This run uses the IHP SG13G2 PDK with a modified .lib file. The gates' delay, capacitance and power values were changed, so the results differ from those of the original IHP SG13G2. The other PDK files (.lef, .gds, wire RC) are unchanged.

===== src/rtl/binary_to_hex_to_seven_seg.sv =====
// Signed 32-bit register value to sign digit plus 8 decimal digit codes.
// Sequential double-dabble, re-run continuously; outputs refresh once per 34-cycle pass.
module binary_to_hex_to_seven_seg #(
  parameter int unsigned NUM_BITS   = 32,
  parameter int unsigned NUM_DIGITS = 8
) (
  input  logic                CLK,
  input  logic                RST,
  input  logic [NUM_BITS-1:0] registerToOutput,
  output logic [3:0]          hex8,
  output logic [3:0]          hex7,
  output logic [3:0]          hex6,
  output logic [3:0]          hex5,
  output logic [3:0]          hex4,
  output logic [3:0]          hex3,
  output logic [3:0]          hex2,
  output logic [3:0]          hex1,
  output logic [3:0]          hex0
);

  localparam int unsigned BCD_W = (NUM_DIGITS + 2) * 4;
  localparam int unsigned DIG_W = NUM_DIGITS * 4;
  localparam int unsigned CNT_W = $clog2(NUM_BITS + 1);

  typedef enum logic [1:0] {CAPTURE, CONVERT, UPDATE} state_t;

  state_t              state, state_n;
  logic                sign;
  logic [NUM_BITS-1:0] mag;
  logic [BCD_W-1:0]    bcd, adj;
  logic [CNT_W-1:0]    cnt;
  logic [3:0]          hex8_r;
  logic [DIG_W-1:0]    disp;
  logic                ovf;

  always_comb begin
    adj = bcd;
    for (int unsigned i = 0; i < BCD_W / 4; i++) begin
      if (bcd[4*i +: 4] >= 4'd5) adj[4*i +: 4] = bcd[4*i +: 4] + 4'd3;
    end
  end

  // Anything in the two top BCD nibbles means the value needs more than 8 digits.
  assign ovf = (bcd[BCD_W-1:DIG_W] != '0);

  always_comb begin
    state_n = state;
    case (state)
      CAPTURE: state_n = CONVERT;
      CONVERT: if (cnt == CNT_W'(NUM_BITS - 1)) state_n = UPDATE;
      UPDATE:  state_n = CAPTURE;
      default: state_n = CAPTURE;
    endcase
  end

  always_ff @(posedge CLK) begin
    if (RST) begin
      state  <= CAPTURE;
      sign   <= 1'b0;
      mag    <= '0;
      bcd    <= '0;
      cnt    <= '0;
      hex8_r <= 4'hF;
      disp   <= '0;
    end else begin
      state <= state_n;
      case (state)
        CAPTURE: begin
          sign <= registerToOutput[NUM_BITS-1];
          mag  <= registerToOutput[NUM_BITS-1] ? (~registerToOutput + NUM_BITS'(1))
                                               : registerToOutput;
          bcd  <= '0;
          cnt  <= '0;
        end
        CONVERT: begin
          {bcd, mag} <= {adj[BCD_W-2:0], mag, 1'b0};
          cnt        <= cnt + CNT_W'(1);
        end
        UPDATE: begin
          if (ovf) begin
            hex8_r <= 4'hE;
            disp   <= '1;
          end else begin
            hex8_r <= sign ? 4'hA : 4'hF;
            disp   <= bcd[DIG_W-1:0];
          end
        end
        default: ;
      endcase
    end
  end

  assign hex8 = hex8_r;
  assign hex7 = disp[31:28];
  assign hex6 = disp[27:24];
  assign hex5 = disp[23:20];
  assign hex4 = disp[19:16];
  assign hex3 = disp[15:12];
  assign hex2 = disp[11:8];
  assign hex1 = disp[7:4];
  assign hex0 = disp[3:0];

endmodule


===== config.mk =====
export PLATFORM = ihp-sg13g2
export DESIGN_NAME = binary_to_hex_to_seven_seg
export DESIGN_NICKNAME = d
export VERILOG_FILES = /design/src/rtl/binary_to_hex_to_seven_seg.sv
export SDC_FILE = /design/constraint.sdc
export NUM_CORES = 1
export LEC_CHECK = 0
export BUFFER_PORTS_ARGS = -buffer_cell sg13g2_buf_2
export CORE_UTILIZATION = 48
export CTS_CLUSTER_DIAMETER = 120
export DETAILED_ROUTE_END_ITERATION = 16
export LIB_FILES = /design/modified/sg13g2_stdcell_typ_1p20V_25C.lib
export PLACE_DENSITY = 0.69
export SLEW_MARGIN = 20
export SYNTH_ARGS = -nofsm -noshare
export SYNTH_HDL_FRONTEND = slang
export SYNTH_SLANG_ARGS = --single-unit

===== constraint.sdc =====
create_clock -name CLK -period 1.35 [get_ports CLK]
set_input_delay 0.0675 -clock CLK [delete_from_list [all_inputs] [get_ports CLK]]
set_output_delay 0.0675 -clock CLK [all_outputs]
set_load 0.02 [all_outputs]

===== ihp-sg13g2_excerpts/config.mk =====
# From ihp-sg13g2/config.mk (excerpt)
# The design's config.mk overrides what is set with ?=.
export DONT_USE_CELLS += \
sg13g2_lgcp_1 \
sg13g2_sighold \
sg13g2_slgcp_1 \
sg13g2_dfrbp_2
export IO_PLACER_V ?= Metal2
export IO_PLACER_H ?= Metal3
export CORE_MARGIN ?= 17.5
export PLACE_DENSITY ?= 0.65
export MIN_ROUTING_LAYER    ?= Metal2
export MAX_ROUTING_LAYER    ?= Metal5

===== ihp-sg13g2_excerpts/tech.lef =====
# From ihp-sg13g2/lef/sg13g2_tech.lef (excerpt)
LAYER Metal2
  TYPE ROUTING ;
  DIRECTION VERTICAL ;
  PITCH 0.48 ;
  WIDTH 0.20 ;
END Metal2
LAYER Metal3
  TYPE ROUTING ;
  DIRECTION HORIZONTAL ;
  PITCH 0.42 ;
  WIDTH 0.20 ;
END Metal3
LAYER Metal4
  TYPE ROUTING ;
  DIRECTION VERTICAL ;
  PITCH 0.48 ;
  WIDTH 0.20 ;
END Metal4
LAYER Metal5
  TYPE ROUTING ;
  DIRECTION HORIZONTAL ;
  PITCH 0.42 ;
  WIDTH 0.20 ;
END Metal5
# From ihp-sg13g2/lef/sg13g2_stdcell.lef (excerpt)
SITE CoreSite
  CLASS CORE ;
  SIZE 0.48 BY 3.78 ;
END CoreSite

===== ihp-sg13g2_excerpts/setRC.tcl =====
# From ihp-sg13g2/setRC.tcl (excerpt)
# Resistance in kohm and capacitance in pF, per um of wire. Final timing uses extracted values instead.
set_layer_rc -layer Metal2 -resistance 2.53519E-03 -capacitance 1.69121E-04
set_layer_rc -layer Metal3 -resistance 1.54329E-03 -capacitance 1.82832E-04
set_layer_rc -layer Metal4 -resistance 6.31424E-04 -capacitance 1.66454E-04
set_layer_rc -layer Metal5 -resistance 6.84051E-04 -capacitance 8.57431E-05
set_wire_rc -signal -resistance 2.07259E-03 -capacitance 1.73072E-04
set_wire_rc -clock -resistance 2.48603E-03 -capacitance 1.44812E-04

===== ihp-sg13g2_excerpts/modified/cells.lib =====
/* modified .lib: these are not the original PDK's values */
/* An excerpt, not the whole library; the values are the modified ones that the flow read. It holds,
   for a selection of cell families, the type with the most instances after synthesis of the first
   run. Some cells of the worst setup path after layout of the first run are included. Some of that
   path's arcs have their delay table, with only the index points near the path's slews and loads.
   Where several tables fit an arc's edges, the slowest sets its delay; tables that set no delay on
   this path are left out. Further tables are examples, with their first few index points only.
   Other cells, attributes and tables are omitted. */
/* /design/modified/sg13g2_stdcell_typ_1p20V_25C.lib (modified) */
library (sg13g2_stdcell_typ_1p20V_25C) {
  delay_model : table_lookup;
  capacitive_load_unit (1,pf);
  leakage_power_unit : "1pW";
  time_unit : "1ns";
  voltage_unit : "1V";
  nom_voltage : 1.2;
  power_lut_template (POWER_7x7ds1) {
    variable_1 : input_transition_time;
    variable_2 : total_output_net_capacitance;
  }
  lu_table_template (TIMING_DELAY_7x7ds1) {
    variable_1 : input_net_transition;
    variable_2 : total_output_net_capacitance;
  }
  power_lut_template (passive_POWER_7x1ds1) {
    variable_1 : input_transition_time;
  }
  cell (sg13g2_a21oi_1) {
    area : 9.072;
    cell_leakage_power : 159.123;
    pin (Y) {
      direction : "output";
      function : "!((A1*A2)+B1)";
      timing () {
        related_pin : "A1";
        timing_sense : negative_unate;
        timing_type : combinational;
        cell_rise (TIMING_DELAY_7x7ds1) {
          index_1 ("0.0186, 0.0966, 0.174");
          index_2 ("0.001, 0.0234");
          values ( \
            "0.0267388, 0.101861", \
            "0.0414092, 0.120362", \
            "0.0494399, 0.135918" \
          );
        }
      }
    }
    pin (A1) {
      direction : "input";
      capacitance : 0.00343587;
    }
    pin (A2) {
      direction : "input";
      capacitance : 0.00347642;
    }
    pin (B1) {
      direction : "input";
      capacitance : 0.00328125;
    }
  }
  cell (sg13g2_and4_1) {
    area : 14.5152;
    cell_leakage_power : 191.405;
    pin (X) {
      direction : "output";
      function : "(A*B*C*D)";
      timing () {
        related_pin : "A";
        timing_sense : positive_unate;
        timing_type : combinational;
        cell_rise (TIMING_DELAY_7x7ds1) {
          index_1 ("0.0186, 0.0966");
          index_2 ("0.001, 0.0234");
          values ( \
            "0.0887507, 0.153387", \
            "0.112211, 0.177382" \
          );
        }
      }
    }
    pin (A) {
      direction : "input";
      capacitance : 0.00267784;
    }
    pin (B) {
      direction : "input";
      capacitance : 0.00282024;
    }
    pin (C) {
      direction : "input";
      capacitance : 0.00281504;
    }
    pin (D) {
      direction : "input";
      capacitance : 0.00282404;
    }
  }
  cell (sg13g2_buf_1) {
    area : 7.2576;
    cell_leakage_power : 137.896;
    pin (X) {
      direction : "output";
      function : "A";
    }
    pin (A) {
      direction : "input";
      capacitance : 0.00244446;
    }
  }
  cell (sg13g2_dfrbpq_1) {
    area : 48.9888;
    cell_leakage_power : 908.718;
    pin (Q) {
      direction : "output";
      function : "IQ";
      timing () {
        related_pin : "CLK";
        timing_sense : non_unate;
        timing_type : rising_edge;
        cell_rise (TIMING_DELAY_7x7ds1) {
          index_1 ("0.0186, 0.0966, 0.174");
          index_2 ("0.001, 0.0234, 0.039");
          values ( \
            "0.0937872, 0.132934, 0.158923", \
            "0.11633, 0.155821, 0.18188", \
            "0.131731, 0.17115, 0.197203" \
          );
        }
      }
    }
    pin (CLK) {
      direction : "input";
      capacitance : 0.0034898;
      internal_power () {
        rise_power (passive_POWER_7x1ds1) {
          index_1 ("0.0186, 0.0966, 0.174");
          values ( \
            "0.0128143, 0.0123662, 0.0123968" \
          );
        }
      }
    }
    pin (D) {
      direction : "input";
      capacitance : 0.00178872;
    }
    pin (RESET_B) {
      direction : "input";
      capacitance : 0.00640919;
    }
    ff (IQ,IQN) {
      clear : "RESET_B'";
      clocked_on : "CLK";
      next_state : "D";
    }
  }
  cell (sg13g2_dlygate4sd3_1) {
    area : 16.3296;
    pin (X) {
      direction : "output";
      function : "A";
      timing () {
        related_pin : "A";
        timing_sense : positive_unate;
        timing_type : combinational;
        cell_fall (TIMING_DELAY_7x7ds1) {
          index_1 ("0.0186, 0.0966");
          index_2 ("0.001, 0.0234");
          values ( \
            "0.355341, 0.432681", \
            "0.398054, 0.475371" \
          );
        }
      }
    }
    pin (A) {
      direction : "input";
      capacitance : 0.00162189;
    }
  }
  cell (sg13g2_inv_1) {
    area : 5.4432;
    cell_leakage_power : 85.6844;
    pin (Y) {
      direction : "output";
      function : "!(A)";
      timing () {
        related_pin : "A";
        timing_sense : negative_unate;
        timing_type : combinational;
        cell_rise (TIMING_DELAY_7x7ds1) {
          index_1 ("0.0186, 0.0966");
          index_2 ("0.001, 0.0234, 0.039");
          values ( \
            "0.0148066, 0.0611258, 0.0922586", \
            "0.02868, 0.0917129, 0.124086" \
          );
        }
      }
    }
    pin (A) {
      direction : "input";
      capacitance : 0.00349829;
    }
  }
  cell (sg13g2_mux2_1) {
    area : 18.144;
    cell_leakage_power : 367.045;
    pin (X) {
      direction : "output";
      function : "(!S*A0)+(S*A1)";
      timing () {
        related_pin : "A0";
        timing_sense : positive_unate;
        timing_type : combinational;
        cell_rise (TIMING_DELAY_7x7ds1) {
          index_1 ("0.0186, 0.0966, 0.174");
          index_2 ("0.001, 0.0234");
          values ( \
            "0.0590995, 0.111927", \
            "0.0856657, 0.138743", \
            "0.103744, 0.157489" \
          );
        }
      }
    }
    pin (A0) {
      direction : "input";
      capacitance : 0.00342008;
    }
    pin (A1) {
      direction : "input";
      capacitance : 0.00354807;
    }
    pin (S) {
      direction : "input";
      capacitance : 0.00621188;
    }
  }
  cell (sg13g2_nand2_1) {
    area : 7.2576;
    cell_leakage_power : 165.741;
    pin (Y) {
      direction : "output";
      function : "!(A*B)";
    }
    pin (A) {
      direction : "input";
      capacitance : 0.00395372;
    }
    pin (B) {
      direction : "input";
      capacitance : 0.00408002;
    }
  }
  cell (sg13g2_nand4_1) {
    area : 10.8864;
    pin (Y) {
      direction : "output";
      function : "!(A*B*C*D)";
      timing () {
        related_pin : "B";
        timing_sense : negative_unate;
        timing_type : combinational;
        cell_fall (TIMING_DELAY_7x7ds1) {
          index_1 ("0.0186, 0.0966, 0.174");
          index_2 ("0.001, 0.0234");
          values ( \
            "0.0512807, 0.179423", \
            "0.0699152, 0.202482", \
            "0.0831859, 0.224348" \
          );
        }
      }
    }
    pin (A) {
      direction : "input";
      capacitance : 0.00393331;
    }
    pin (B) {
      direction : "input";
      capacitance : 0.00412417;
    }
    pin (C) {
      direction : "input";
      capacitance : 0.00414983;
    }
    pin (D) {
      direction : "input";
      capacitance : 0.0041091;
    }
  }
  cell (sg13g2_nor2_1) {
    area : 7.2576;
    cell_leakage_power : 87.8989;
    pin (Y) {
      direction : "output";
      function : "!(A+B)";
      timing () {
        related_pin : "B";
        timing_sense : negative_unate;
        timing_type : combinational;
        cell_fall (TIMING_DELAY_7x7ds1) {
          index_1 ("0.0186, 0.0966, 0.174");
          index_2 ("0.001, 0.0234");
          values ( \
            "0.0131632, 0.0442444", \
            "0.0259179, 0.0718686", \
            "0.0327262, 0.0924942" \
          );
        }
      }
      internal_power () {
        related_pin : "B";
        rise_power (POWER_7x7ds1) {
          index_1 ("0.0186, 0.0966, 0.174");
          index_2 ("0.001, 0.0234, 0.039");
          values ( \
            "0.00298437, 0.00354257, 0.00354592", \
            "0.00287292, 0.00320416, 0.00325161", \
            "0.00307879, 0.00317461, 0.00320004" \
          );
        }
      }
    }
    pin (A) {
      direction : "input";
      capacitance : 0.00386166;
    }
    pin (B) {
      direction : "input";
      capacitance : 0.00370721;
    }
  }
  cell (sg13g2_o21ai_1) {
    area : 9.072;
    cell_leakage_power : 189.96;
    pin (Y) {
      direction : "output";
      function : "!((A1+A2)*B1)";
      timing () {
        related_pin : "A2";
        timing_sense : negative_unate;
        timing_type : combinational;
        cell_rise (TIMING_DELAY_7x7ds1) {
          index_1 ("0.0966, 0.174");
          index_2 ("0.001, 0.0234");
          values ( \
            "0.0509805, 0.146155", \
            "0.0629544, 0.166341" \
          );
        }
      }
      internal_power () {
        related_pin : "B1";
        rise_power (POWER_7x7ds1) {
          index_1 ("0.0186, 0.0966");
          index_2 ("0.001, 0.0234");
          values ( \
            "0.00176066, 0.00229458", \
            "0.00160122, 0.0020492" \
          );
        }
      }
    }
    pin (A1) {
      direction : "input";
      capacitance : 0.00445045;
    }
    pin (A2) {
      direction : "input";
      capacitance : 0.00440959;
    }
    pin (B1) {
      direction : "input";
      capacitance : 0.00423671;
    }
  }
  cell (sg13g2_or2_1) {
    area : 9.072;
    cell_leakage_power : 111.448;
    pin (X) {
      direction : "output";
      function : "(A+B)";
      timing () {
        related_pin : "A";
        timing_sense : positive_unate;
        timing_type : combinational;
        cell_rise (TIMING_DELAY_7x7ds1) {
          index_1 ("0.0186, 0.0966, 0.174");
          index_2 ("0.001, 0.0234, 0.039");
          values ( \
            "0.037202, 0.0807451, 0.109411", \
            "0.0617301, 0.105618, 0.134319", \
            "0.077548, 0.12201, 0.150684" \
          );
        }
      }
    }
    pin (A) {
      direction : "input";
      capacitance : 0.00293781;
    }
    pin (B) {
      direction : "input";
      capacitance : 0.00273357;
    }
  }
  cell (sg13g2_tiehi) {
    area : 7.2576;
    cell_leakage_power : 120.197;
    pin (L_HI) {
      direction : "output";
      function : "1";
    }
  }
  cell (sg13g2_xnor2_1) {
    area : 14.5152;
    pin (Y) {
      direction : "output";
      function : "!(A^B)";
      timing () {
        related_pin : "B";
        timing_sense : positive_unate;
        timing_type : combinational;
        when : "A";
        cell_rise (TIMING_DELAY_7x7ds1) {
          index_1 ("0.0186, 0.0966, 0.174");
          index_2 ("0.001, 0.0234");
          values ( \
            "0.0510539, 0.101172", \
            "0.0752483, 0.126497", \
            "0.0912593, 0.143178" \
          );
        }
      }
    }
    pin (A) {
      direction : "input";
      capacitance : 0.0075332;
    }
    pin (B) {
      direction : "input";
      capacitance : 0.00681834;
    }
  }
  cell (sg13g2_xor2_1) {
    area : 14.5152;
    cell_leakage_power : 201.451;
    pin (X) {
      direction : "output";
      function : "(A^B)";
    }
    pin (A) {
      direction : "input";
      capacitance : 0.00769866;
    }
    pin (B) {
      direction : "input";
      capacitance : 0.00688172;
    }
  }
}

# results with the modified .lib
== The excerpt's cells in the synthesized netlist of the first run ==
Instances and area
  nor2_1: count 121, area 878.2 sq um
  dfrbpq_1: count 115, area 5633.7 sq um
  o21ai_1: count 111, area 1007.0 sq um
  nand2_1: count 79, area 573.4 sq um
  buf_1: count 73, area 529.8 sq um
  a21oi_1: count 42, area 381.0 sq um
  or2_1: count 24, area 217.7 sq um
  xor2_1: count 19, area 275.8 sq um
  xnor2_1: count 15, area 217.7 sq um
  inv_1: count 13, area 70.8 sq um
  nand4_1: count 4, area 43.5 sq um
  and4_1: count 3, area 43.5 sq um
  mux2_1: count 2, area 36.3 sq um
  tiehi: count 1, area 7.3 sq um
  types not in the excerpt (17): count 153, area 1579.4 sq um
  total: count 775, area 11495.1 sq um

== Cell delays on the worst setup path of the routed design of the first run ==
Extracted parasitics: loads include the wires, and delays are computed at the effective capacitance, not at the whole load.
Launch
  path type: input-to-reg
  arrival at the input port: 0.0675 ns
Arcs
  dlygate4sd3_1: timing arc A to X, transitions fall to fall, input wire delay 0.0001 ns, slew at the input 0.0002 ns, load 0.0092 pF, cell delay 0.3736 ns
  buf_2: timing arc A to X, transitions fall to fall, input wire delay 0.0002 ns, slew at the input 0.0542 ns, load 0.0227 pF, cell delay 0.1059 ns
  nor4_2: timing arc C to Y, transitions fall to rise, input wire delay 0.0002 ns, slew at the input 0.0467 ns, load 0.0347 pF, cell delay 0.1814 ns
  buf_1: timing arc A to X, transitions rise to rise, input wire delay 0.0011 ns, slew at the input 0.2026 ns, load 0.0054 pF, cell delay 0.1212 ns
  nand4_1: timing arc B to Y, transitions rise to fall, input wire delay 0.0000 ns, slew at the input 0.0376 ns, load 0.0193 pF, cell delay 0.1611 ns
  o21ai_1: timing arc A2 to Y, transitions fall to rise, input wire delay 0.0004 ns, slew at the input 0.1734 ns, load 0.0084 pF, cell delay 0.0972 ns
  xnor2_1: timing arc B to Y, transitions rise to rise, input wire delay 0.0001 ns, slew at the input 0.0775 ns, load 0.0027 pF, cell delay 0.0732 ns
  dlygate4sd3_1: timing arc A to X, transitions rise to rise, input wire delay 0.0000 ns, slew at the input 0.0463 ns, load 0.0047 pF, cell delay 0.3685 ns
  nor2_1: timing arc B to Y, transitions rise to fall, input wire delay 0.0000 ns, slew at the input 0.0400 ns, load 0.0046 pF, cell delay 0.0223 ns
  o21ai_1: timing arc A1 to Y, transitions fall to rise, input wire delay 0.0000 ns, slew at the input 0.0310 ns, load 0.0048 pF, cell delay 0.0567 ns
End of the path
  arrival: 1.6309 ns
  required time: 1.6433 ns
  path slack: 0.0124 ns

# results with the modified .lib
==> impl_metrics.csv, run 1 <==
group,metric,value,unit
status,status,"complete, but fails checks",
status,violations,"fanout limit",
grt,grt_pass1_wl,33390,µm
timing,fin_worst_skew,8.179,ps
clock_tree,cts.sinks,115,
yosys,yosysTopAreaCell,"dfrbpq_1",
critical_path,r2r-end,"mag[16]",
timing,fmax,747.6,MHz
place,placed_area,12770,µm²
critical_path,r2r_cells,7,
cells_and_area,finalNonFillerCells,1044,
power_and_ir_drop,max-vdd-ir-drop,0.01570,V
timing,worstMarginPinSlew,279.1,ps
hold_path,whs_path_depth,5,
yosys,ys_types,31,
timing,hold_slack,14.30,ps
clock_tree,ctsLongestPathBuffers,3,
critical_path,crit-reg2reg-launch,"state[0]",
route,dr.pass1.iters,4,
power_and_ir_drop,p_total,11.21,mW
cells_and_area,synthToLayoutAreaGrowth,30.84,%
floorplanning,die_y,189.8,µm
critical_path,cp-start-kind,"input pin",
timing,finalSetupViolCount,0,
route,drt_iter0_drc,289,
route,metal3_wirelength,8822,µm
route,dr_wl_metal4,478,µm
yosys,ys.warnings.count,1,
floorplanning,fp.coreArea,23300,µm²
route,drc,0,
power_and_ir_drop,leakage,1137,nW
clock_tree,cts_tree,"built",
cells_and_area,diodes,0,
clock_tree,htreeDepth,5,
place,numPortBuffers,67,
route,wire_per_inst,19.68,µm
yosys,synth_area_leaders,"dfrbpq_1 49%, o21ai_1 8.8%, nor2_1 7.6%",
critical_path,path_max_fanout,7,
yosys,synthFlopType,"dfrbpq_1",
timing,post-route-min-period,1338,ps
timing,grt_setup_unrepaired,"yes",
critical_path,end_kind,"flop",
clock_tree,clk_latency,370,ps
floorplanning,tap_cells,0,
yosys,synth_top_area_share,49.01,%
grt,grt_overflow_total,0,
route,num_vias,5636,
yosys,yosysSeqAreaShare,49.01,%
place,dp_slack,275.3,ps
yosys,synthesis.area,11500,µm²
floorplanning,die_area,36010,µm²
cells_and_area,drive_gt1_share,12.45,%
power_and_ir_drop,p_per_area,745.1,nW/µm²
grt,first_global_vias,5633,
route,wl,20540,µm
critical_path,cp.arrival,1630,ps
timing,fin_crit_sh,99.08,%
clock_tree,cts_root_buf,"buf_8",
critical_path,ff2ff_setup_slack,140,ps
yosys,syn_inst,775,
yosys,avgSynthCellArea,14.83,µm²
grt,grt_max_degree,17,
hold_path,min_to,"mag[6]",
cells_and_area,fin_area,15040,µm²
floorplanning,dieWidth,189.8,µm
route,wl_metal2,11240,µm
timing,relSlewSlack,88.87,%
hold_path,min-delay-start,"registerToOutput[31]",
floorplanning,rows,40,
timing,finalHoldViolCount,0,
critical_path,path_class,"input pin to flop",
cells_and_area,final_nets,1067,
yosys,ys_ff_latch,115,
route,drt-vias-per-instance,5.398,
place,globalplace.congestion,0.5217,
grt,grt_usage,7.755,%
place,placedCellCount,936,
floorplanning,initial_utilization,49.35,%
clock_tree,path_clk_slew,30,ps
cells_and_area,fillers,1196,
floorplanning,io_pins,70,
timing,fin_ws,12.37,ps
flow_run,cap_violations,0,
clock_tree,cts_buffers,49,
timing,fanout_violations,1,
grt,grt_antenna_before_repair,0,
route,route.antenna.remaining_nets,0,
critical_path,critical_path_required,1640,ps
place,dp_hpwl,14550,µm
timing,final_max_slew_viol_count,0,
hold_path,hp-class,"input pin to flop",
placed cells by master (no fill, tap or decap), types with 8 or more instances in the layout:
| cell type | Yosys | final |
|---|---|---|
| a21oi_1 | 42 | 42 |
| xnor2_1 | 15 | 15 |
| tiehi | 1 | 117 |
| nand2b_1 | 11 | 11 |
| xor2_1 | 19 | 19 |
| dfrbpq_1 | 115 | 115 |
| nor3_1 | 55 | 55 |
| a22oi_1 | 24 | 24 |
| a21o_1 | 8 | 8 |
| o21ai_1 | 111 | 111 |
| buf_16 | 0 | 16 |
| nand2_1 | 79 | 79 |
| nand3_1 | 9 | 9 |
| buf_2 | 10 | 73 |
| or2_1 | 24 | 24 |
| nor2_1 | 121 | 121 |
| buf_8 | 1 | 33 |
| nor2b_1 | 11 | 11 |
| buf_1 | 73 | 61 |
| inv_1 | 13 | 26 |
| dlygate4sd3_1 | 0 | 39 |
cell families after synthesis:
logic type             count (synthesis)  synth area share, %
AND/OR/NAND/NOR                      336                24.24
AO/OA/AOI/OAI                        190                15.86
flip-flops                           115                49.01
buffers and inverters                 97                6.219
XOR/XNOR                              34                4.293
multiplexers                           2               0.3157
other                                  1              0.06314
per-layer routing:
metal	global-route usage [%]	up-vias	share of wire, %
Metal5	0	-	0
Metal4	0.1363	0	2.3
Metal3	11.82	87	43
Metal2	19.97	2438	55
Metal1	-	3111	-
synthesized netlist by cell type (all sizes together), types with 2 or more instances:
library cell,count
a22oi,24
a21o,8
a221oi,5
nand3,9
dfrbpq,115
mux2,2
nor2,122
buf,84
nor4,5
inv,13
or2,24
nand3b,5
nand2,79
and2,3
xor2,19
nand2b,11
nor2b,11
and3,2
a21oi,42
nor3,57
o21ai,111
xnor2,15
nand4,4
and4,3
worst max-delay path by stage:
stage | startpoint | end | cells past startpoint
floorplan | state[1] | disp[22] | 9
global placement | state[1] | hex8[2] | 7
detailed placement | state[1] | hex8[2] | 7
CTS | registerToOutput[0] | mag[16] | 9
global route | registerToOutput[2] | mag[13] | 10
finish | registerToOutput[2] | mag[13] | 10
power by group:
part           switching (mW)  internal [mW]
combinational           0.271          0.242
clock                    1.49           3.73
sequential             0.0322           5.44
stage by stage:
stage / TNS (ps) / utilization, %
3_3_place_gp: 0 / 54.81
5_1_grt: -18.37 / 64.56
6_report: 0 / 64.56
3_5_place_dp: 0 / 54.81
2_1_floorplan: 0 / -
4_1_cts: 0 / 64.38
layout make-up:
cell class	count	area (µm²)	area share, %
timing repair buffer	175	1771	11.77
clock inverter	13	70.76	0.4704
multi-input combinational	562	5142	34.19
sequential	115	5634	37.45
tie	117	849.1	5.645
inverter	13	70.76	0.4704
clock buffer	49	1504	10.00
critical path, stage by stage:
cell and delay [ps]:
dlygate4sd3_1 370, buf_2 110, nor4_2 180, buf_1 120
nand4_1 160, o21ai_1 100, xnor2_1 70, dlygate4sd3_1 370
nor2_1 20, o21ai_1 60
flip-flops by register name, summed over array words and instances (netlist names):
| register | flops |
|---|---|
| bcd | 40 |
| cnt | 6 |
| disp | 32 |
| hex8 | 2 |
| mag | 32 |
| sign | 1 |
| state | 2 |
timing repair:
action / in CTS / in global routing
setup buffers: 0 / 7
endpoints found under the setup margin: 0 / 6
endpoints found under the hold margin: 36 / 0
hold buffers: 40 / 0
gates resized for setup: 0 / 1
Note: power is estimated with default switching activity, not from simulation.
==> run 2: changes to the inputs <==
Settings changed: CORE_UTILIZATION 48 to 61, PLACE_DENSITY 0.69 to 0.84.
# results with the modified .lib
==> run 2 against run 1 <==
Compared with the run above:
- the run ends with fanout limit, setup timing unresolved
- cell area decreased by 2.6%
- global-route usage up 2.9 points
- flip-flop and latch count did not move
- clock power shrank 41%
- clock-buffer cell count stayed put
- wire length up 14%
- worst hold slack improved by 140 ps
- combinational power increased by 11%
- critical path depth increased by 2
- non-clock buffer count grew 15
- largest cell class unchanged
==> impl_metrics.csv, run 2 (synthesis gave the netlist of run 1 again) <==
group,metric,value,unit
route,num_vias,6259,
grt,grt_overflow_total,0,
floorplanning,rows,35,
cells_and_area,drive_gt1_share,12.94,%
grt,grt_usage,10.68,%
route,drt-vias-per-instance,5.910,
critical_path,path_max_fanout,6,
place,globalplace.congestion,0.5250,
floorplanning,fp.coreArea,18100,µm²
timing,fin_crit_sh,100.9,%
cells_and_area,fin_area,14650,µm²
clock_tree,cts_tree,"built",
status,violations,"fanout limit, setup timing",
route,dr.pass1.iters,5,
clock_tree,cts.sinks,115,
cells_and_area,multi_input_area,5140,µm²
cells_and_area,synthToLayoutAreaGrowth,27.45,%
cells_and_area,regMostFlops,"bcd",
cells_and_area,final_nets,1082,
clock_tree,clk_latency,440,ps
cells_and_area,largest_reg_flops,40,
grt,grt_pass1_wl,37630,µm
timing,finalSetupViolCount,1,
grt,grt_antenna_before_repair,0,
critical_path,end_kind,"flop",
floorplanning,die_area,29680,µm²
power_and_ir_drop,p_total,9.121,mW
status,status,"complete, but fails checks",
route,wl,23460,µm
route,drc,0,
place,dp_slack,187.5,ps
cells_and_area,final_common_cell,"nor2_1",
cells_and_area,final_cell_mix,"121 x nor2_1, 117 x tiehi, 115 x dfrbpq_1",
flow_run,cap_violations,0,
critical_path,cpMostUsedCell,"o21ai_1",
cells_and_area,diodes,0,
route,wl_metal2,12780,µm
critical_path,cp.arrival,1720,ps
floorplanning,initial_utilization,63.52,%
route,route.antenna.remaining_nets,0,
place,placed_area,12780,µm²
critical_path,crit_family,"buffers and inverters",
cells_and_area,regArea,5634,µm²
clock_tree,cts_buffers,49,
timing,worstMarginPinSlew,278.7,ps
critical_path,max_stage_delay,380,ps
critical_path,cp-start-kind,"input pin",
cells_and_area,finalNonFillerCells,1059,
critical_path,path_cells,"dlygate4sd3_1 -> buf_2 -> nor4_2 -> buf_2 -> nand3_1 -> buf_4 -> buf_1 -> o21ai_1 -> xnor2_1 -> dlygate4sd3_1 -> o21ai_1 -> o21ai_1",
route,drt_iter0_drc,468,
power_and_ir_drop,p_per_area,622.5,nW/µm²
timing,finalHoldViolCount,0,
critical_path,critical_path_required,1700,ps
grt,grt_max_degree,17,
grt,first_global_vias,6090,
timing,fanout_violations,1,
power_and_ir_drop,leakage,555.8,nW
cells_and_area,final_core_util,80.95,%
timing,fin_worst_skew,13.94,ps
cells_and_area,fillers,680,
critical_path,critPathBufInv,6,
timing,tns,-12.35,ps
place,numPortBuffers,67,
timing,fmax,734.0,MHz
floorplanning,dieWidth,172.3,µm
floorplanning,tap_cells,0,
clock_tree,htreeDepth,5,
clock_tree,cts_root_buf,"buf_4",
route,wire_per_inst,22.15,µm
clock_tree,path_clk_slew,40,ps
clock_tree,ctsLongestPathBuffers,3,
floorplanning,io_pins,70,
timing,hold_slack,158.3,ps
place,placedCellCount,936,
critical_path,critPathSlowestCell,"dlygate4sd3_1",
floorplanning,die_y,172.3,µm
timing,fin_ws,-12.35,ps
route,dr_wl_metal4,1573,µm
critical_path,path_class,"input pin to flop",
place,dp_hpwl,15670,µm
timing,final_max_slew_viol_count,0,
route,metal3_wirelength,9060,µm
timing,relSlewSlack,88.88,%
timing,post-route-min-period,1362,ps
hold_path,hp-class,"input pin to flop",
cells_and_area,reg.largest.list,"bcd: 40 flops, disp: 32 flops, mag: 32 flops",
power_and_ir_drop,max-vdd-ir-drop,0.009657,V
run 2: cell types whose count changed in the layout (fill, tap and decap cells not counted), sizes merged:
cell,delta
dlygate4sd3,+11
buf,+3
dlygate4sd2,+1
run 2: final timing paths:
path                            start  endpoint  slack [ps]  cells after the start
hold / removal                    RST      sign         160                      3
setup / recovery  registerToOutput[0]   mag[11]         -10                     12
setup reg to reg             state[1]   mag[23]         110                      7
hold reg to reg                cnt[5]  state[1]         170                      1
run 2: tightest hold or removal path: cells and delay by family:
family,cells,cell delay (ps)
AOI/OAI and AO/OA,1,30
buffers and inverters,2,470
run 2: final cells by class:
type	instances	share of cell area, %
sequential	115	38.45
clock buffer	49	5.845
multi-input combinational	562	35.08
tie	117	5.796
inverter	13	0.4830
timing repair buffer	190	13.86
clock inverter	13	0.4830
run 2: per-layer routing:
layer | part of all wire (%) | global-route usage, %
Metal5 | 0.20 | 0
Metal4 | 6.7 | 0.5828
Metal3 | 39 | 14.62
Metal2 | 54 | 29.19
run 2: report_power, final:
part	total, mW	switching [mW]	internal (mW)
sequential	5.46	0.0337	5.42
combinational	0.571	0.294	0.277
clock	3.09	1.20	1.89
total	9.12	1.53	7.59
run 2: timing repair:
| action | CTS | global route |
|---|---|---|
| endpoints found under the hold margin | 40 | 0 |
| resized for setup | 0 | 6 |
| hold buffers | 51 | 0 |
| setup endpoints to repair | 0 | 11 |
| setup buffers | 0 | 10 |
==> run 3: changes to the inputs <==
Settings changed: CORE_UTILIZATION 61 to 54, CTS_BUF_LIST set to sg13g2_buf_8, PLACE_DENSITY 0.84 to 0.79.
Clock period 1.35 ns to 1.14 ns, I/O delays scaled along.
# results with the modified .lib
==> run 3 against run 2 <==
Compared with the run above:
- the flow finishes with violations (fanout limit)
- total power grew 31%
- worst hold slack lost 140 ps
- flip-flop and latch count is the same
- die area grew 10%
- clock-buffer cell count is the same
- register-to-register slack gained 90 ps
- critical path type unchanged
- critical endpoint is now mag[22]
- largest cell class unchanged
==> impl_metrics.csv, run 3 (synthesis gave the netlist of run 1 again) <==
group,metric,value,unit
power_and_ir_drop,pwr-share-comb,4.7,%
timing,worstMarginPinSlew,248.6,ps
critical_path,r2r_cells,6,
grt,grt_max_degree,17,
clock_tree,ctsLongestPathBuffers,3,
critical_path,path_max_fanout,7,
cells_and_area,final_common_cell,"nor2_1",
critical_path,critical_path_required,1370,ps
power_and_ir_drop,p_clk_share,41.2,%
place,globalplace.congestion,0.5275,
route,drt_iter0_drc,296,
route,wl,20180,µm
clock_tree,htreeDepth,5,
timing,relSlewSlack,90.09,%
grt,grt_antenna_before_repair,0,
floorplanning,initial_utilization,55.03,%
cells_and_area,largest_reg_flops,40,
timing,finalHoldViolCount,0,
cells_and_area,regArea,5634,µm²
critical_path,crit-reg2reg-launch,"state[1]",
grt,first_global_vias,5656,
grt,grt_overflow_total,0,
timing,fin_crit_sh,92.47,%
clock_tree,cts_setup_buffers,0,
cells_and_area,final_core_util,69.17,%
floorplanning,dieWidth,180.9,µm
route,dr.pass1.iters,4,
floorplanning,rows,38,
route,drt-vias-per-instance,5.485,
power_and_ir_drop,seq_power_share,54.2,%
flow_run,cap_violations,0,
critical_path,r2r-end,"mag[29]",
critical_path,crit_start,"registerToOutput[0]",
timing,fmax,948.7,MHz
timing,grt_setup_unrepaired,"no",
timing,fin_worst_skew,5.126,ps
place,dp_hpwl,14630,µm
timing,final_max_slew_viol_count,0,
cells_and_area,synthToLayoutAreaGrowth,25.69,%
power_and_ir_drop,leakage,895.3,nW
critical_path,end_kind,"flop",
clock_tree,cts.sinks,115,
timing,fanout_violations,1,
power_and_ir_drop,max-vdd-ir-drop,0.01492,V
route,drc,0,
grt,grt_usage,8.492,%
clock_tree,clk_latency,300,ps
critical_path,cp.arrival,1280,ps
status,status,"complete, but fails checks",
power_and_ir_drop,p_per_area,828.4,nW/µm²
power_and_ir_drop,internal-power,10.03,mW
clock_tree,cts_tree,"built",
critical_path,cp-endpoint,"mag[22]",
cells_and_area,final_cell_mix,"121 x nor2_1, 117 x tiehi, 115 x dfrbpq_1",
floorplanning,fp.coreArea,20890,µm²
critical_path,cp-start-kind,"input pin",
timing,post-route-min-period,1054,ps
route,num_vias,5639,
floorplanning,die_area,32730,µm²
cells_and_area,final_nets,1051,
timing,finalSetupViolCount,0,
cells_and_area,reg.largest.list,"bcd: 40 flops, disp: 32 flops, mag: 32 flops",
power_and_ir_drop,p_sw,1.938,mW
critical_path,ff2ff_setup_slack,200,ps
grt,grt_pass1_wl,33780,µm
route,route.antenna.remaining_nets,0,
clock_tree,path_clk_slew,20,ps
floorplanning,tap_cells,0,
floorplanning,io_pins,70,
status,violations,"fanout limit",
critical_path,path_class,"input pin to flop",
power_and_ir_drop,power.share.switching,16.19,%
cells_and_area,regMostFlops,"bcd",
cells_and_area,fillers,1028,
floorplanning,die_y,180.9,µm
cells_and_area,diodes,0,
timing,tns,0,ps
clock_tree,cts_root_buf,"buf_8",
hold_path,hp-class,"input pin to flop",
cells_and_area,drive_gt1_share,12.55,%
route,wire_per_inst,19.63,µm
cells_and_area,multi_input_area,5140,µm²
place,numPortBuffers,67,
clock_tree,cts_buffers,49,
-- run 3: power groups by stage --
stage                     registers, mW  logic (mW)  clock network, mW
after floorplan                    6.52       0.357                  0
after global placement             6.53       0.487                  0
after detailed placement           6.53       0.493                  0
after CTS                          6.48       0.545               4.98
after global routing               6.49       0.611               5.19
final                              6.48       0.557               4.93
-- run 3: cell type report --
class	count	area share [%]
clock buffer	49	7.998
clock inverter	13	0.4897
inverter	13	0.4897
multi-input combinational	562	35.57
sequential	115	38.99
tie	117	5.876
timing repair buffer	159	10.59
-- run 3: metrics by stage --
| stage | instances | total power [mW] | setup WS, ps | instance area (µm²) | hold WS, ps |
|---|---|---|---|---|---|
| detailed placement | 943 | 7.024 | 162.3 | 12850 | 163.7 |
| global route | 1028 | 12.29 | 25.91 | 14450 | 10.27 |
| floorplan | 891 | 6.873 | 294.0 | 12340 | 128.0 |
| global placement | 943 | 7.017 | 178.3 | 12850 | 160.8 |
| CTS | 1028 | 12.01 | 108.6 | 14450 | 4.715 |
| finish | 1028 | 11.97 | 85.89 | 14450 | 20.26 |
-- run 3: metal layers --
layer   routed length [µm]  vias to the layer above  GRT usage [%]
Metal3                8935                       99          13.16
Metal1                   -                     3078              -
Metal4                 391                        0              0
Metal2               10860                     2462          21.78
Metal5                   0                        -              0
-- run 3: repair_timing --
action | CTS | global route
endpoints found under the hold margin | 22 | 0
hold buffers | 23 | 0
gates resized for setup | 0 | 0
-- run 3: how the worst min path moves through the flow --
| stage | start | to | cells after the start |
|---|---|---|---|
| 2_1_floorplan | registerToOutput[0] | mag[0] | 2 |
| 3_3_place_gp | cnt[5] | state[1] | 1 |
| 3_5_place_dp | cnt[5] | state[1] | 1 |
| 4_1_cts | registerToOutput[8] | mag[8] | 4 |
| 5_1_grt | registerToOutput[7] | mag[7] | 4 |
| 6_report | registerToOutput[8] | mag[8] | 4 |
-- run 3: critical path: stages --
cell and delay (ps):
dlygate4sd3_1 350, buf_2 110, nor4_2 190, and4_1 210
nand3_1 160, o21ai_1 90, xor2_1 90, a21oi_1 30
